--- src/rtl/instr_decoder_pipe_if.sv ---
// rtl/instr_decoder_pipe_if.sv - instruction-in / decoded-out stream bundle for instr_decoder_pipe
// master drives words and out_ready; slave (the decoder) drives in_ready and the decoded fields.
interface instr_decoder_pipe_if #(
  parameter int INSTR_W = 8,
  parameter int OPC_W   = 3
);
  logic [INSTR_W-1:0] in_word;
  logic               in_valid;
  logic               in_ready;
  logic               dec_acc_sel;
  logic [OPC_W-1:0]   dec_opcode;
  logic [INSTR_W-1:0] dec_imm;
  logic               dec_ext;
  logic               out_valid;
  logic               out_ready;

  modport master (
    output in_word, in_valid, out_ready,
    input  in_ready, dec_acc_sel, dec_opcode, dec_imm, dec_ext, out_valid
  );

  modport slave (
    input  in_word, in_valid, out_ready,
    output in_ready, dec_acc_sel, dec_opcode, dec_imm, dec_ext, out_valid
  );
endinterface

--- src/rtl/instr_decoder_pipe.sv ---
// rtl/instr_decoder_pipe.sv - registered two-state instruction decoder with extended-immediate assembly
// Define DECODER_SIGNEXT_EN to sign-extend the short immediate; otherwise it is zero-extended.
module instr_decoder_pipe #(
  parameter int               INSTR_W = 8,
  parameter int               OPC_W   = 3,
  parameter logic [OPC_W-1:0] EXT_OPC = {OPC_W{1'b1}},
  parameter int               COUNT_W = 8
) (
  input  logic                 clk,
  input  logic                 reset,
  input  logic                 flush,
  instr_decoder_pipe_if.slave  bus,
  output logic [COUNT_W-1:0]   instr_count
);
  localparam int IMM_W = INSTR_W - 1 - OPC_W;

  typedef enum logic { S_FETCH, S_EXT } state_t;

  state_t             state;
  logic               hold_acc_sel;
  logic [OPC_W-1:0]   hold_opcode;
  logic               out_valid_q;
  logic               acc_sel_q;
  logic [OPC_W-1:0]   opcode_q;
  logic [INSTR_W-1:0] imm_q;
  logic               ext_q;
  logic [COUNT_W-1:0] count_q;

  logic               word_acc_sel;
  logic [OPC_W-1:0]   word_opcode;
  logic [INSTR_W-1:0] short_imm;
  logic               ready;
  logic               accept;
  logic               handoff;

  assign word_acc_sel = bus.in_word[INSTR_W-1];
  assign word_opcode  = bus.in_word[INSTR_W-2:IMM_W];

`ifdef DECODER_SIGNEXT_EN
  assign short_imm = {{(INSTR_W-IMM_W){bus.in_word[IMM_W-1]}}, bus.in_word[IMM_W-1:0]};
`else
  assign short_imm = {{(INSTR_W-IMM_W){1'b0}}, bus.in_word[IMM_W-1:0]};
`endif

  // Output register either empty or draining this cycle lets a new word in.
  assign ready   = !flush && (!out_valid_q || bus.out_ready);
  assign accept  = bus.in_valid && ready;
  assign handoff = out_valid_q && bus.out_ready;

  always_ff @(posedge clk or posedge reset) begin
    if (reset) begin
      state        <= S_FETCH;
      hold_acc_sel <= 1'b0;
      hold_opcode  <= '0;
      out_valid_q  <= 1'b0;
      acc_sel_q    <= 1'b0;
      opcode_q     <= '0;
      imm_q        <= '0;
      ext_q        <= 1'b0;
      count_q      <= '0;
    end else if (flush) begin
      // Decoded data is left in place; only validity and the partial instruction go.
      state        <= S_FETCH;
      hold_acc_sel <= 1'b0;
      hold_opcode  <= '0;
      out_valid_q  <= 1'b0;
    end else begin
      if (handoff) begin
        out_valid_q <= 1'b0;
        count_q     <= count_q + 1'b1;
      end
      if (accept) begin
        case (state)
          S_FETCH: begin
            if (word_opcode == EXT_OPC) begin
              hold_acc_sel <= word_acc_sel;
              hold_opcode  <= word_opcode;
              state        <= S_EXT;
            end else begin
              acc_sel_q   <= word_acc_sel;
              opcode_q    <= word_opcode;
              imm_q       <= short_imm;
              ext_q       <= 1'b0;
              out_valid_q <= 1'b1;
            end
          end
          S_EXT: begin
            acc_sel_q   <= hold_acc_sel;
            opcode_q    <= hold_opcode;
            imm_q       <= bus.in_word;
            ext_q       <= 1'b1;
            out_valid_q <= 1'b1;
            state       <= S_FETCH;
          end
          default: state <= S_FETCH;
        endcase
      end
    end
  end

  assign bus.in_ready    = ready;
  assign bus.out_valid   = out_valid_q;
  assign bus.dec_acc_sel = acc_sel_q;
  assign bus.dec_opcode  = opcode_q;
  assign bus.dec_imm     = imm_q;
  assign bus.dec_ext     = ext_q;
  assign instr_count     = count_q;
endmodule

--- src/flat_wrapper.sv ---
// flat-port wrapper written by rule: the top's interface ports become plain ports
module instr_decoder_pipe_flat 
#(
  parameter int               INSTR_W = 8,
  parameter int               OPC_W   = 3,
  parameter logic [OPC_W-1:0] EXT_OPC = {OPC_W{1'b1}},
  parameter int               COUNT_W = 8
)
  (clk, reset, flush, instr_count, bus_in_word, bus_in_valid, bus_out_ready, bus_in_ready, bus_dec_acc_sel, bus_dec_opcode, bus_dec_imm, bus_dec_ext, bus_out_valid);
  instr_decoder_pipe_if #(.INSTR_W(INSTR_W), .OPC_W(OPC_W)) bus_i ();
  input  logic clk;
  input  logic reset;
  input  logic flush;
  output logic [COUNT_W-1:0] instr_count;
  input wire logic [$bits(bus_i.in_word)-1:0] bus_in_word;
  input wire logic [$bits(bus_i.in_valid)-1:0] bus_in_valid;
  input wire logic [$bits(bus_i.out_ready)-1:0] bus_out_ready;
  output wire logic [$bits(bus_i.in_ready)-1:0] bus_in_ready;
  output wire logic [$bits(bus_i.dec_acc_sel)-1:0] bus_dec_acc_sel;
  output wire logic [$bits(bus_i.dec_opcode)-1:0] bus_dec_opcode;
  output wire logic [$bits(bus_i.dec_imm)-1:0] bus_dec_imm;
  output wire logic [$bits(bus_i.dec_ext)-1:0] bus_dec_ext;
  output wire logic [$bits(bus_i.out_valid)-1:0] bus_out_valid;
  assign bus_i.in_word = bus_in_word;
  assign bus_i.in_valid = bus_in_valid;
  assign bus_i.out_ready = bus_out_ready;
  assign bus_in_ready = bus_i.in_ready;
  assign bus_dec_acc_sel = bus_i.dec_acc_sel;
  assign bus_dec_opcode = bus_i.dec_opcode;
  assign bus_dec_imm = bus_i.dec_imm;
  assign bus_dec_ext = bus_i.dec_ext;
  assign bus_out_valid = bus_i.out_valid;
  instr_decoder_pipe #(.INSTR_W(INSTR_W), .OPC_W(OPC_W), .EXT_OPC(EXT_OPC), .COUNT_W(COUNT_W)) u_core (.clk(clk), .reset(reset), .flush(flush), .bus(bus_i), .instr_count(instr_count));
endmodule
--- config.mk ---
export PLATFORM = ihp-sg13g2
export DESIGN_NAME = instr_decoder_pipe_flat
export DESIGN_NICKNAME = d
export VERILOG_FILES = /design/src/rtl/instr_decoder_pipe_if.sv /design/src/rtl/instr_decoder_pipe.sv /design/src/flat_wrapper.sv
export SDC_FILE = /design/constraint.sdc
export NUM_CORES = 1
export LEC_CHECK = 0
export BUFFER_PORTS_ARGS = -buffer_cell sg13g2_buf_2
export CAP_MARGIN = 30
export CORE_MARGIN = 30
export CORE_UTILIZATION = 48
export CTS_BUF_LIST = sg13g2_buf_4
export DETAILED_ROUTE_END_ITERATION = 12
export GPL_TIMING_DRIVEN = 0
export PLACE_DENSITY = 0.79
export SYNTH_ARGS = -nofsm -noshare
export SYNTH_HDL_FRONTEND = slang
export SYNTH_SLANG_ARGS = --single-unit
export TNS_END_PERCENT = 100
--- constraint.sdc ---
create_clock -name clk -period 0.8 [get_ports clk]
set_input_delay 0 -clock clk [delete_from_list [all_inputs] [get_ports clk]]
set_output_delay 0 -clock clk [all_outputs]
set_load 0.02 [all_outputs]
-- Word-level counts from Yosys, hierarchy flattened
Index checks and enable logic that the tools add are counted.
Widths: inputs -> output; s select.
- logic and storage cells: 51
- output and inout port bits: 23
- flip-flop bits (word level): 27
- bitwise gates (word level): 2
- eq/ne operators: 3
- mux-type cells: 25
- add/sub/neg operators: 1
- reduce and logical (&&, ||, !) cells: 11
- operators with widths (operator ; count):
    $pmux 8 s2 ; 1
    $mux 3 ; 5
    $mux 1 ; 13
    $add 8x1->8 const B ; 1
    $mux 8 ; 1
    $pmux 1 s2 ; 4
    $pmux 3 s2 ; 1
    $reduce_and 3->1 ; 2
    $ne 2x2->1 const B ; 2
    $reduce_bool 2->1 ; 2
    $eq 3x3->1 const B ; 1
    $logic_and 1x1->1 ; 3
    $logic_not 1->1 ; 2
    $not 1->1 ; 2
    $reduce_and 2->1 ; 1
    $logic_or 1x1->1 ; 1

-- Logic depth before layout (Yosys ltp)
Gate-level depths: netlist of the first run.
- depth in word-level cells: 6
- gate-level depth with buffers: 6
- depth with buffers taken out: 4

-- Worst setup path after synthesis of the first run
OpenSTA, ideal clock, no wires.
- path kind: register to register
- from: register u_core.out_valid_q (netlist: u_core.bus.out_valid)
- to: register u_core.ext_q (netlist: u_core.bus.dec_ext)
- path buffers: 1
- library setup time: 122 ps
- stages on the path, launching flop included: 6
- path slack: -121 ps
- arrival time: 799 ps
- cells stage by stage: dfrbpq_1 -> nand2b_1 -> and2_1 -> nand2_2 -> buf_4 -> mux2_1
- longest elaborated chain between the ends: 5
- RTL lines (item ; RTL line ; text):
    from (decl) ; instr_decoder_pipe.sv:22 ; logic out_valid_q;
    from (signal assigned) ; instr_decoder_pipe.sv:55 ; out_valid_q <= 1'b0;
    from (signal assigned) ; instr_decoder_pipe.sv:66 ; out_valid_q <= 1'b0;
    from (signal assigned) ; instr_decoder_pipe.sv:69 ; out_valid_q <= 1'b0;
    $logic_not 1->1 ; instr_decoder_pipe.sv:46 ; assign ready = !flush && (!out_valid_q || bus.out_ready);
    $logic_or 1x1->1 ; instr_decoder_pipe.sv:46 ;
    $logic_and 1x1->1 ; instr_decoder_pipe.sv:46 ;
    $logic_and 1x1->1 ; instr_decoder_pipe.sv:47 ; assign accept = bus.in_valid && ready;
    $reduce_and 3->1 (no line) ; -- ;
    to (signal assigned) ; instr_decoder_pipe.sv:59 ; ext_q <= 1'b0;
    to (signal assigned) ; instr_decoder_pipe.sv:83 ; ext_q <= 1'b0;
    to (signal assigned) ; instr_decoder_pipe.sv:91 ; ext_q <= 1'b1;
    to (decl) ; instr_decoder_pipe.sv:26 ; logic ext_q;
No other way between the ends.
A chain may end at the register's enable or synchronous reset.

-- Final worst setup path of the first run
- from: register u_core.out_valid_q (netlist: u_core.bus.out_valid)
- to: register u_core.imm_q[0] (netlist: u_core.bus.dec_imm[0])
- longest elaborated chain between the ends: 5
- RTL lines (item ; RTL line ; text):
    $logic_not 1->1 ; instr_decoder_pipe.sv:46 ;
    $logic_or 1x1->1 ; instr_decoder_pipe.sv:46 ;
    $logic_and 1x1->1 ; instr_decoder_pipe.sv:46 ;
    $logic_and 1x1->1 ; instr_decoder_pipe.sv:47 ;
    $reduce_and 3->1 (no line) ; -- ;
    to (signal assigned) ; instr_decoder_pipe.sv:82 ; imm_q <= short_imm;
    to (signal assigned) ; instr_decoder_pipe.sv:90 ; imm_q <= bus.in_word;
    to (decl) ; instr_decoder_pipe.sv:25 ; logic [INSTR_W-1:0] imm_q;
No other way between the ends.

==> impl_results.md, run 1 <==
- Gr ovfl total: 0
- Die Ht: 126 um
- Setup crit end kind: register
- Final period util: 113%
- Hold EP: u_core.bus.dec_opcode[2]$_DFFE_PP0P_
- H-tree depth: 2
- Pwr/cell area: 1090 nW/um2
- Layout net count: 172
- Gpl congestion: 0.530
- Core area: 4230 um2
- CTS buffer count: 5
- Clock Root Buffer: buf_4
- R2R setup slack: -0.10 ns
- Final ANT Viol Nets: 0
- Residual DRC count: 0
- Yosys top cell by area: dfrbpq_1
- Fin area: 2890 um2
- Clk pin slew, worst setup/hold paths: 0.05 ns
- Worst stage delay on the critical path: 0.20 ns
- WS Path Type: register to register
- CTS max path bufs: 2
- Worst R2R Start: u_core.bus.out_valid$_DFF_PP0_
- GRT Overall Usage: 3.96%
- Vias per cell: 5.51
- Maximum clock rate: 1.11 GHz
- WP data required: 0.88 ns
- Worst Tran Pin Value: 0.234 ns
- Setup Skew: 0.00619 ns
- Area of the die: 16000 um2
- DRT Pass-1 Iters: 4
- Arrival @ worst endpoint: 0.98 ns
- Post-Synthesis Cells: 93
- Drt first-iter violations: 49
- PortBufs: 34
- Metal3 wire length: 1810 um
- Top-area cell type share of the netlist area: 62.4%
- Final Slew Violations: 0
- RSZ-0062 raised after global routing: true
- Final setup TNS: -1.32 ns
- Final setup margin: -0.103 ns
- Crit path cell chain: nand2b_1 > and2_2 > nand2_2 > buf_8 > buf_16 > mux2_1
- Cell Rows: 17
- WL Metal2: 2610 um
- Top cells by area, synth: dfrbpq_1 (62%), mux2_1 (13%), xnor2_1 (4.1%)
- Final Hold Viols: 0
- Seq/Total Area, Yosys: 62.4%
- Leakage power: 107 nW
- Initial core utilization: 50.2%
- Worst Path Max Fanout: 8
- Yosys cell types: 23
- Routed wire length: 4570 um
- Initial antenna violation count: 0
- Post-Syn Area: 2120 um2
- Startpoint types: register
- Clock Latency Late Sink: 0.20 ns
- Worst hold path class: primary input to register
- R2r endpoint: u_core.bus.dec_imm[0]$_DFFE_PP0P_
- Synthesized Nets: 106
- DIE WIDTH: 126 um
- Share of layout cells above drive strength 1: 39.4%
- Antenna Cells: 0
- Most common cell after layout, fill and taps aside: buf_2
- CTS tree: done
- Worst R2R Path Depth: 6
- Core Util, Final: 68.3%
- Routed wl Metal4: 156 um
- Tap cell count: 0
- Area Overhead vs Synth: 36.1%
- Vias in the first global route: 947
- Most frequent cells in the layout: buf_2 (36), dfrbpq_1 (24), mux2_1 (15)
- Hpwl dp: 3430 um
- Outcome: complete, but fails checks
- IO Pins: 36
- Violated checks: negative setup slack
- Rel. slew slack: 90.7%
- # setup viols final: 25
- First-pass GRT wire length: 6670 um
- Worst path slowest cell: dfrbpq_2
- Wire per inst: 28.6 um
- Final Critical Period: 0.903 ns
- Largest net degree at the start of global routing: 9
- Hold Startpoint: bus_in_word[6]
- Via count: 881
- Hold path depth: 3
- Placement-stage cell area: 2500 um2
- Worst vdd ir: 0.00771 V
- Synth Area per Inst: 22.8 um2
- Max-fanout violation count: 0
- Synth Warn #: 1
- Clock Sinks: 27
- Flops & latches, synth: 27
- Max_cap viols: 0
[kinds of logic after synthesis]
family	synth area share [%]
DFF	62.4
and+or+nand+nor	11.7
muxes	12.8
buffers and inverters	3.94
AOI/OAI and AO/OA	3.68
xor gates and xnor gates	5.47
[Yosys cell counts]
library cell / instances
nand4_1: 2
o21ai_1: 4
and2_1: 6
buf_8: 1
xor2_1: 2
inv_1: 7
nor2b_1: 2
nor2b_2: 2
a21oi_1: 2
a21o_1: 1
dfrbpq_1: 27
nand3_1: 2
nor3_2: 2
buf_1: 1
mux2_1: 15
nand3b_1: 1
nand2_1: 4
xnor2_1: 6
buf_4: 1
nor2_1: 1
a22oi_1: 1
nand2_2: 1
nand2b_1: 2
[state kept, by name, summed over array words and instances (netlist names)]
signal / count
u_core.instr_count: 8
u_core.bus.dec_opcode: 3
u_core.hold_acc_sel: 1
u_core.bus.dec_imm: 8
u_core.bus.dec_acc_sel: 1
u_core.state: 1
u_core.bus.out_valid: 1
u_core.bus.dec_ext: 1
u_core.hold_opcode: 3
[critical path: cells and delay by family, from the launching register on]
| kind | cells | cell delay, ns |
|---|---|---|
| simple gates | 3 | 0.28 |
| flops | 1 | 0.20 |
| buf+inv | 2 | 0.16 |
| mux | 1 | 0.15 |
[power by group]
group | internal [mW] | switching [mW]
Clock | 0.243 | 0.287
Sequential | 2.04 | 0.0792
Combinational | 0.247 | 0.261
Total | 2.53 | 0.628
[cell type report]
class                   count  area [um2]
clock buffers               5        72.6
plain buffers               3        54.4
flip-flops and latches     27        1330
multi-input cells          56         737
inverters                   7        38.1
fillers                   194        1340
clock inverters             3        16.3
repair buffers             59         640
[what timing repair did]
item	in CTS	in global routing
resized for setup	9	11
hold buffers	4	1
setup buffers	11	4
endpoints found under the hold margin	4	1
endpoints found under the setup margin	23	27
pin swaps	8	10
[metrics by stage]
step           power (mW)  cells  setup WS (ns)  hold slack [ns]
3_5_place_dp         2.61    135         -0.351            0.112
3_3_place_gp         2.58    127         -0.145            0.129
6_report             3.16    160         -0.103           0.0670
2_1_floorplan        2.39     93        -0.0578            0.121
4_1_cts              3.17    157         -0.100          0.00146
5_1_grt              3.27    160         -0.143           0.0620
[worst max-delay path by stage]
stage                                        start                                end
CTS                 u_core.bus.out_valid$_DFF_PP0_    u_core.hold_acc_sel$_DFFE_PP0P_
detailed placement  u_core.bus.out_valid$_DFF_PP0_  u_core.bus.dec_imm[4]$_DFFE_PP0P_
floorplan           u_core.bus.out_valid$_DFF_PP0_  u_core.instr_count[4]$_DFFE_PP0P_
global placement          u_core.state$_DFFE_PP0P_    u_core.hold_acc_sel$_DFFE_PP0P_
finish              u_core.bus.out_valid$_DFF_PP0_  u_core.bus.dec_imm[0]$_DFFE_PP0P_
global route              u_core.state$_DFFE_PP0P_  u_core.bus.dec_imm[0]$_DFFE_PP0P_
[layer usage]
metal	up-vias	part of all wire, %	track usage, %
Metal5	-	0	0
Metal4	0	3.4	0
Metal3	20	39	5.70
Metal2	394	57	10.7
Metal1	467	-	-
Power figures use the tool's default switching activity.
==> run 2: changes to the inputs <==
--- a/config.mk
+++ b/config.mk
@@ -12,7 +12,7 @@
 export CTS_BUF_LIST = sg13g2_buf_4
 export DETAILED_ROUTE_END_ITERATION = 12
 export GPL_TIMING_DRIVEN = 0
-export PLACE_DENSITY = 0.79
+export PLACE_DENSITY = 0.86
 export SYNTH_ARGS = -nofsm -noshare
 export SYNTH_HDL_FRONTEND = slang
 export SYNTH_SLANG_ARGS = --single-unit
==> impl_results.md, run 2 (same netlist as run 1, synthesis figures left out) <==
- Placement-stage cell area: 2500 um2 (unchanged)
- RSZ-0062 raised after global routing: true (unchanged)
- Routed wl Metal4: 53 um (was 156 um)
- Via count: 874 (was 881)
- Final Hold Viols: 0 (unchanged)
- CTS buffer count: 5 (unchanged)
- Clock Root Buffer: buf_4 (unchanged)
- DRT Pass-1 Iters: 4 (unchanged)
- Worst vdd ir: 0.00860 V (was 0.00771 V)
- Worst Path Max Fanout: 8 (unchanged)
- Pwr/cell area: 1100 nW/um2 (was 1090 nW/um2)
- WL Metal2: 2500 um (was 2610 um)
- Post-Layout Cell Count: 159 (was 160)
- Maximum clock rate: 1.14 GHz (was 1.11 GHz)
- Final period util: 110% (was 113%)
- Violated checks: negative setup slack (unchanged)
- Share of layout cells above drive strength 1: 39.6% (was 39.4%)
- Core area: 4230 um2 (unchanged)
- Routed wire length: 4300 um (was 4570 um)
- Hold Startpoint: bus_in_word[6] (unchanged)
- Metal3 wire length: 1750 um (was 1810 um)
- Initial core utilization: 50.2% (unchanged)
- Die Ht: 126 um (unchanged)
- Max-fanout violation count: 0 (unchanged)
- Clock Latency Late Sink: 0.19 ns (was 0.20 ns)
- Final ANT Viol Nets: 0 (unchanged)
- Drt first-iter violations: 56 (was 49)
- # setup viols final: 23 (was 25)
- Max_cap viols: 0 (unchanged)
- Vias in the first global route: 918 (was 947)
- Residual DRC count: 0 (unchanged)
- CTS max path bufs: 2 (unchanged)
- Tap cell count: 0 (unchanged)
- Setup crit end kind: register (unchanged)
- Gpl congestion: 0.538 (was 0.530)
- Final Critical Period: 0.879 ns (was 0.903 ns)
- Gr ovfl total: 0 (unchanged)
- Outcome: complete, but fails checks (unchanged)
- Antenna Cells: 0 (unchanged)
- Layout net count: 171 (was 172)
- First-pass GRT wire length: 6180 um (was 6670 um)
- Final setup margin: -0.0791 ns (was -0.103 ns)
- Area Overhead vs Synth: 34.6% (was 36.1%)
- Arrival @ worst endpoint: 0.96 ns (was 0.98 ns)
- Final Slew Violations: 0 (unchanged)
- WS Path Type: register to register (unchanged)
- Leakage power: 106 nW (was 107 nW)
- Pre-CTS setup slack: -0.353 ns (was -0.351 ns)
- Largest net degree at the start of global routing: 9 (unchanged)
- Wire per inst: 27.1 um (was 28.6 um)
- # fillers: 209 (was 194)
- Vias per cell: 5.50 (was 5.51)
- Setup Skew: 0.00442 ns (was 0.00619 ns)
- Cell Rows: 17 (unchanged)
- Clk pin slew, worst setup/hold paths: 0.05 ns (about the same)
- Worst R2R Start: u_core.bus.out_valid$_DFF_PP0_ (unchanged)
- Initial antenna violation count: 0 (unchanged)
- DIE WIDTH: 126 um (unchanged)
- Area of the die: 16000 um2 (unchanged)
- Final setup TNS: -1.17 ns (was -1.32 ns)
- DP Cell Count: 135 (unchanged)
- PortBufs: 34 (unchanged)
- Worst setup startpoint: u_core.bus.out_valid$_DFF_PP0_ (unchanged)
- Worst hold path class: primary input to register (unchanged)
- Startpoint types: register (unchanged)
- CTS tree: done (unchanged)
- WP data required: 0.88 ns (about the same)
- Top sig layer: Metal4 (unchanged)
- IO Pins: 36 (unchanged)
- Worst Tran Pin Value: 0.231 ns (was 0.234 ns)
- Hpwl dp: 3370 um (was 3430 um)
- H-tree depth: 2 (unchanged)
- Rel. slew slack: 90.8% (was 90.7%)
- Most common cell after layout, fill and taps aside: buf_2 (unchanged)
- Clock Sinks: 27 (unchanged)
- Fin area: 2860 um2 (was 2890 um2)
- Most frequent cells in the layout: buf_2 (38), dfrbpq_1 (24), mux2_1 (15) (was buf_2 (36), dfrbpq_1 (24), mux2_1 (15))
- GRT Overall Usage: 3.68% (was 3.96%)
## run 2: metrics by stage
step                      hold slack (ns)  total power, mW  utilization [%]
final                              0.0389             3.14             67.6
after global routing               0.0379             3.24             67.6
after CTS                         0.00136             3.16             66.0
after detailed placement            0.144             2.61             59.2
after global placement              0.127             2.58             57.8
after floorplan                     0.121             2.39                -
## run 2: final cells by class
| cell class | instances | area [um2] | area share [%] |
|---|---|---|---|
| buffer | 3 | 56.2 | 1.97 |
| timing repair buffer | 58 | 610 | 21.3 |
| clock inverter | 3 | 16.3 | 0.572 |
| inverter | 7 | 38.1 | 1.33 |
| multi-input combinational | 56 | 735 | 25.7 |
| clock buffer | 5 | 72.6 | 2.54 |
| sequential | 27 | 1330 | 46.5 |
## run 2: final timing paths
kind                       cells after the start                                   end  slack (ns)
min reg2reg                                    1     u_core.instr_count[7]$_DFFE_PP0P_        0.27
min                                            3  u_core.bus.dec_opcode[2]$_DFFE_PP0P_        0.04
max                                            6     u_core.bus.dec_imm[0]$_DFFE_PP0P_       -0.08
max in group asynchronous                      4     u_core.instr_count[1]$_DFFE_PP0P_        0.41
min in group asynchronous                      4     u_core.bus.dec_imm[6]$_DFFE_PP0P_        0.28
max reg2reg                                    6     u_core.bus.dec_imm[0]$_DFFE_PP0P_       -0.08
## run 2: layer usage
layer / track usage [%] / vias up
Metal5: 0 / -
Metal2: 9.88 / 392
Metal3: 5.36 / 16
Metal1: - / 466
Metal4: 0 / 0
## run 2: power by group
part           internal, mW  switching (mW)  total [mW]
logic                 0.244           0.255       0.499
clock network         0.243           0.280       0.523
registers              2.04          0.0816        2.12
## run 2: critical path: stages, from the launching register on
cell	delay (ns)
dfrbpq_2	0.20
nand2b_1	0.09
and2_2	0.11
nand2_2	0.05
buf_8	0.08
buf_16	0.07
mux2_1	0.15
## run 2: what timing repair did
| action | CTS | global route |
|---|---|---|
| pin swaps | 6 | 8 |
| setup buffers | 10 | 1 |
| hold buffers | 4 | 1 |
| gates resized for setup | 9 | 7 |
| endpoints found under the setup margin | 22 | 27 |
| hold endpoints to repair | 4 | 1 |
==> run 3: changes to the inputs <==
--- a/config.mk
+++ b/config.mk
@@ -7,7 +7,7 @@
 export LEC_CHECK = 0
 export BUFFER_PORTS_ARGS = -buffer_cell sg13g2_buf_2
 export CAP_MARGIN = 30
-export CORE_MARGIN = 30
+export CORE_MARGIN = 24
 export CORE_UTILIZATION = 48
 export CTS_BUF_LIST = sg13g2_buf_4
 export DETAILED_ROUTE_END_ITERATION = 12
==> impl_results.md, run 3 (same netlist as run 1, synthesis figures left out) <==
- Outcome: complete, but fails checks (unchanged)
- Violated checks: negative setup slack (unchanged)
- Largest net degree at the start of global routing: 9 (unchanged)
- CTS tree: done (unchanged)
- Initial core utilization: 52.9% (was 50.2%)
- Layout net count: 168 (was 171)
- Pwr/cell area: 1130 nW/um2 (was 1100 nW/um2)
- Maximum clock rate: 1.13 GHz (was 1.14 GHz)
- Rel. slew slack: 90.9% (was 90.8%)
- Share of layout cells above drive strength 1: 39.1% (was 39.6%)
- WP data required: 0.88 ns (about the same)
- Cell Rows: 16 (was 17)
- Seq pwr share: 67.5% (about the same)
- Max_cap viols: 0 (unchanged)
- Initial antenna violation count: 0 (unchanged)
- Most common cell after layout, fill and taps aside: buf_2 (unchanged)
- Worst Tran Pin Value: 0.227 ns (was 0.231 ns)
- Core area: 4010 um2 (was 4230 um2)
- Area of the die: 13100 um2 (was 16000 um2)
- # fillers: 167 (was 209)
- Final Critical Period: 0.887 ns (was 0.879 ns)
- Setup crit end kind: register (unchanged)
- Via count: 891 (was 874)
- CTS buffer count: 5 (unchanged)
- Worst hold path class: primary input to register (unchanged)
- First-pass GRT wire length: 6570 um (was 6180 um)
- Clk pin slew, worst setup/hold paths: 0.05 ns (about the same)
- Multi-input logic area: 731 um2 (was 735 um2)
- Clock Latency Late Sink: 0.19 ns (about the same)
- Residual DRC count: 0 (unchanged)
- Clock Root Buffer: buf_4 (unchanged)
- Final period util: 111% (was 110%)
- Placement-stage cell area: 2490 um2 (was 2500 um2)
- Overall Power: 3.15 mW (was 3.14 mW)
- Largest delay share family, worst path: simple AND/OR/NAND/NOR gates (unchanged)
- Hpwl dp: 3300 um (was 3370 um)
- Worst stage delay on the critical path: 0.21 ns (was 0.20 ns)
- DRT Pass-1 Iters: 4 (unchanged)
- Clock Sinks: 27 (unchanged)
- Register Area: 1330 um2 (unchanged)
- Crit path cell chain: buf_1 > nand3b_1 > buf_4 > nor3_2 > nand3_1 > xnor2_1 (was nand2b_1 > and2_2 > nand2_2 > buf_8 > buf_16 > mux2_1)
- Startpoint types: register (unchanged)
- H-tree depth: 2 (unchanged)
- Tap cell count: 0 (unchanged)
- Internal Power: 2.52 mW (was 2.53 mW)
- Wire per inst: 28.4 um (was 27.1 um)
- Final Slew Violations: 0 (unchanged)
- Clock power frac: 16.6% (about the same)
- Gr ovfl total: 0 (unchanged)
- Vias per cell: 5.71 (was 5.50)
- WS Path Type: register to register (unchanged)
- Sw frac: 20.1% (was 19.6%)
- Vias in the first global route: 911 (was 918)
- Final Hold Viols: 0 (unchanged)
- Switching power: 0.633 mW (was 0.617 mW)
- IO Pins: 36 (unchanged)
- Max-fanout violation count: 0 (unchanged)
- R2R setup slack: -0.09 ns (was -0.08 ns)
- Area Overhead vs Synth: 31.8% (was 34.6%)
- DIE WIDTH: 114 um (was 126 um)
- PortBufs: 34 (unchanged)
- Worst Path Buf+Inv: 2 (unchanged)
- RSZ-0062 raised after global routing: true (unchanged)
- Gpl congestion: 0.505 (was 0.538)
- CTS max path bufs: 2 (unchanged)
- Routed wire length: 4440 um (was 4300 um)
- Most frequent cells in the layout: buf_2 (38), dfrbpq_1 (24), mux2_1 (15) (unchanged)
- Worst Path Max Fanout: 3 (was 8)
- GRT Overall Usage: 4.82% (was 3.68%)
- Worst path slowest cell: dfrbpq_2 (unchanged)
- Setup Skew: 0.00435 ns (was 0.00442 ns)
- Final setup margin: -0.0874 ns (was -0.0791 ns)
- Arrival @ worst endpoint: 0.97 ns (was 0.96 ns)
- Leakage power: 98.9 nW (was 106 nW)
- Fin area: 2800 um2 (was 2860 um2)
- Die Ht: 114 um (was 126 um)
- Drt first-iter violations: 51 (was 56)
- Final ANT Viol Nets: 0 (unchanged)
- # setup viols final: 21 (was 23)
- Worst vdd ir: 0.00838 V (was 0.00860 V)
- Antenna Cells: 0 (unchanged)
- Combinational share of power: 15.9% (about the same)
==> run 3: cell count changes in the layout (fill, tap and decap cells not counted) <==
cell | before | now
nand2b_2 | 0 | 1
nand2b_1 | 2 | 1
nand2_2 | 2 | 1
a21oi_1 | 0 | 1
buf_1 | 11 | 12
dlygate4sd3_1 | 5 | 2
nand2_1 | 3 | 4
buf_4 | 8 | 7
a21oi_2 | 2 | 1
==> run 3: repair_timing <==
action / CTS / global route
pin swaps: 4 / 5
endpoints found under the setup margin: 22 / 27
resized for setup: 12 / 5
hold endpoints to repair: 2 / 0
setup buffers: 13 / 2
hold buffers: 2 / 0
==> run 3: final cells by class <==
type	count	share of cell area (%)
buffer	3	2.01
clock buffer	5	2.60
clock inverter	3	0.584
inverter	7	1.36
multi-input combinational	56	26.2
sequential	27	47.5
timing repair buffer	55	19.8
==> run 3: path summary, 6_finish.rpt <==
kind / cells past startpoint / to / startpoint
min: 2 / u_core.bus.dec_imm[0]$_DFFE_PP0P_ / bus_in_word[0]
min in group asynchronous: 3 / u_core.bus.dec_opcode[2]$_DFFE_PP0P_ / reset
max in group asynchronous: 4 / u_core.instr_count[1]$_DFFE_PP0P_ / reset
max reg2reg: 6 / u_core.instr_count[4]$_DFFE_PP0P_ / u_core.bus.out_valid$_DFF_PP0_
min reg2reg: 1 / u_core.instr_count[7]$_DFFE_PP0P_ / u_core.instr_count[7]$_DFFE_PP0P_
max: 6 / u_core.instr_count[4]$_DFFE_PP0P_ / u_core.bus.out_valid$_DFF_PP0_
==> run 3: worst register-to-register path, stage by stage, from the launching register on <==
cell      delay (ns)
dfrbpq_2        0.21
buf_1           0.07
nand3b_1        0.08
buf_4           0.10
nor3_2          0.10
nand3_1         0.12
xnor2_1         0.10
==> run 3: power groups by stage <==
stage          sequential [mW]  clock, mW  combinational [mW]
2_1_floorplan             2.22          0               0.171
3_3_place_gp              2.14          0               0.441
3_5_place_dp              2.15          0               0.468
4_1_cts                   2.12      0.538               0.504
5_1_grt                   2.14      0.588               0.539
6_report                  2.13      0.523               0.502
==> run 3: through the flow <==
step | setup WS [ns] | cells | utilization (%) | setup TNS, ns | hold slack (ns)
global route | -0.146 | 156 | 69.8 | -1.95 | 0.00139
floorplan | -0.0578 | 93 | - | -0.545 | 0.121
finish | -0.0874 | 156 | 69.8 | -0.915 | 0.0109
CTS | -0.0599 | 156 | 69.2 | -0.757 | 0.00572
global placement | -0.117 | 127 | 61.0 | -2.82 | 0.129
detailed placement | -0.317 | 134 | 62.3 | -3.63 | 0.120
==> run 3: layer usage <==
layer | vias to the layer above | global-route usage (%) | wire length, um
Metal5 | - | 0 | 0
Metal4 | 0 | 0 | 84
Metal3 | 14 | 6.41 | 1780
Metal2 | 417 | 13.8 | 2570
Metal1 | 460 | - | -
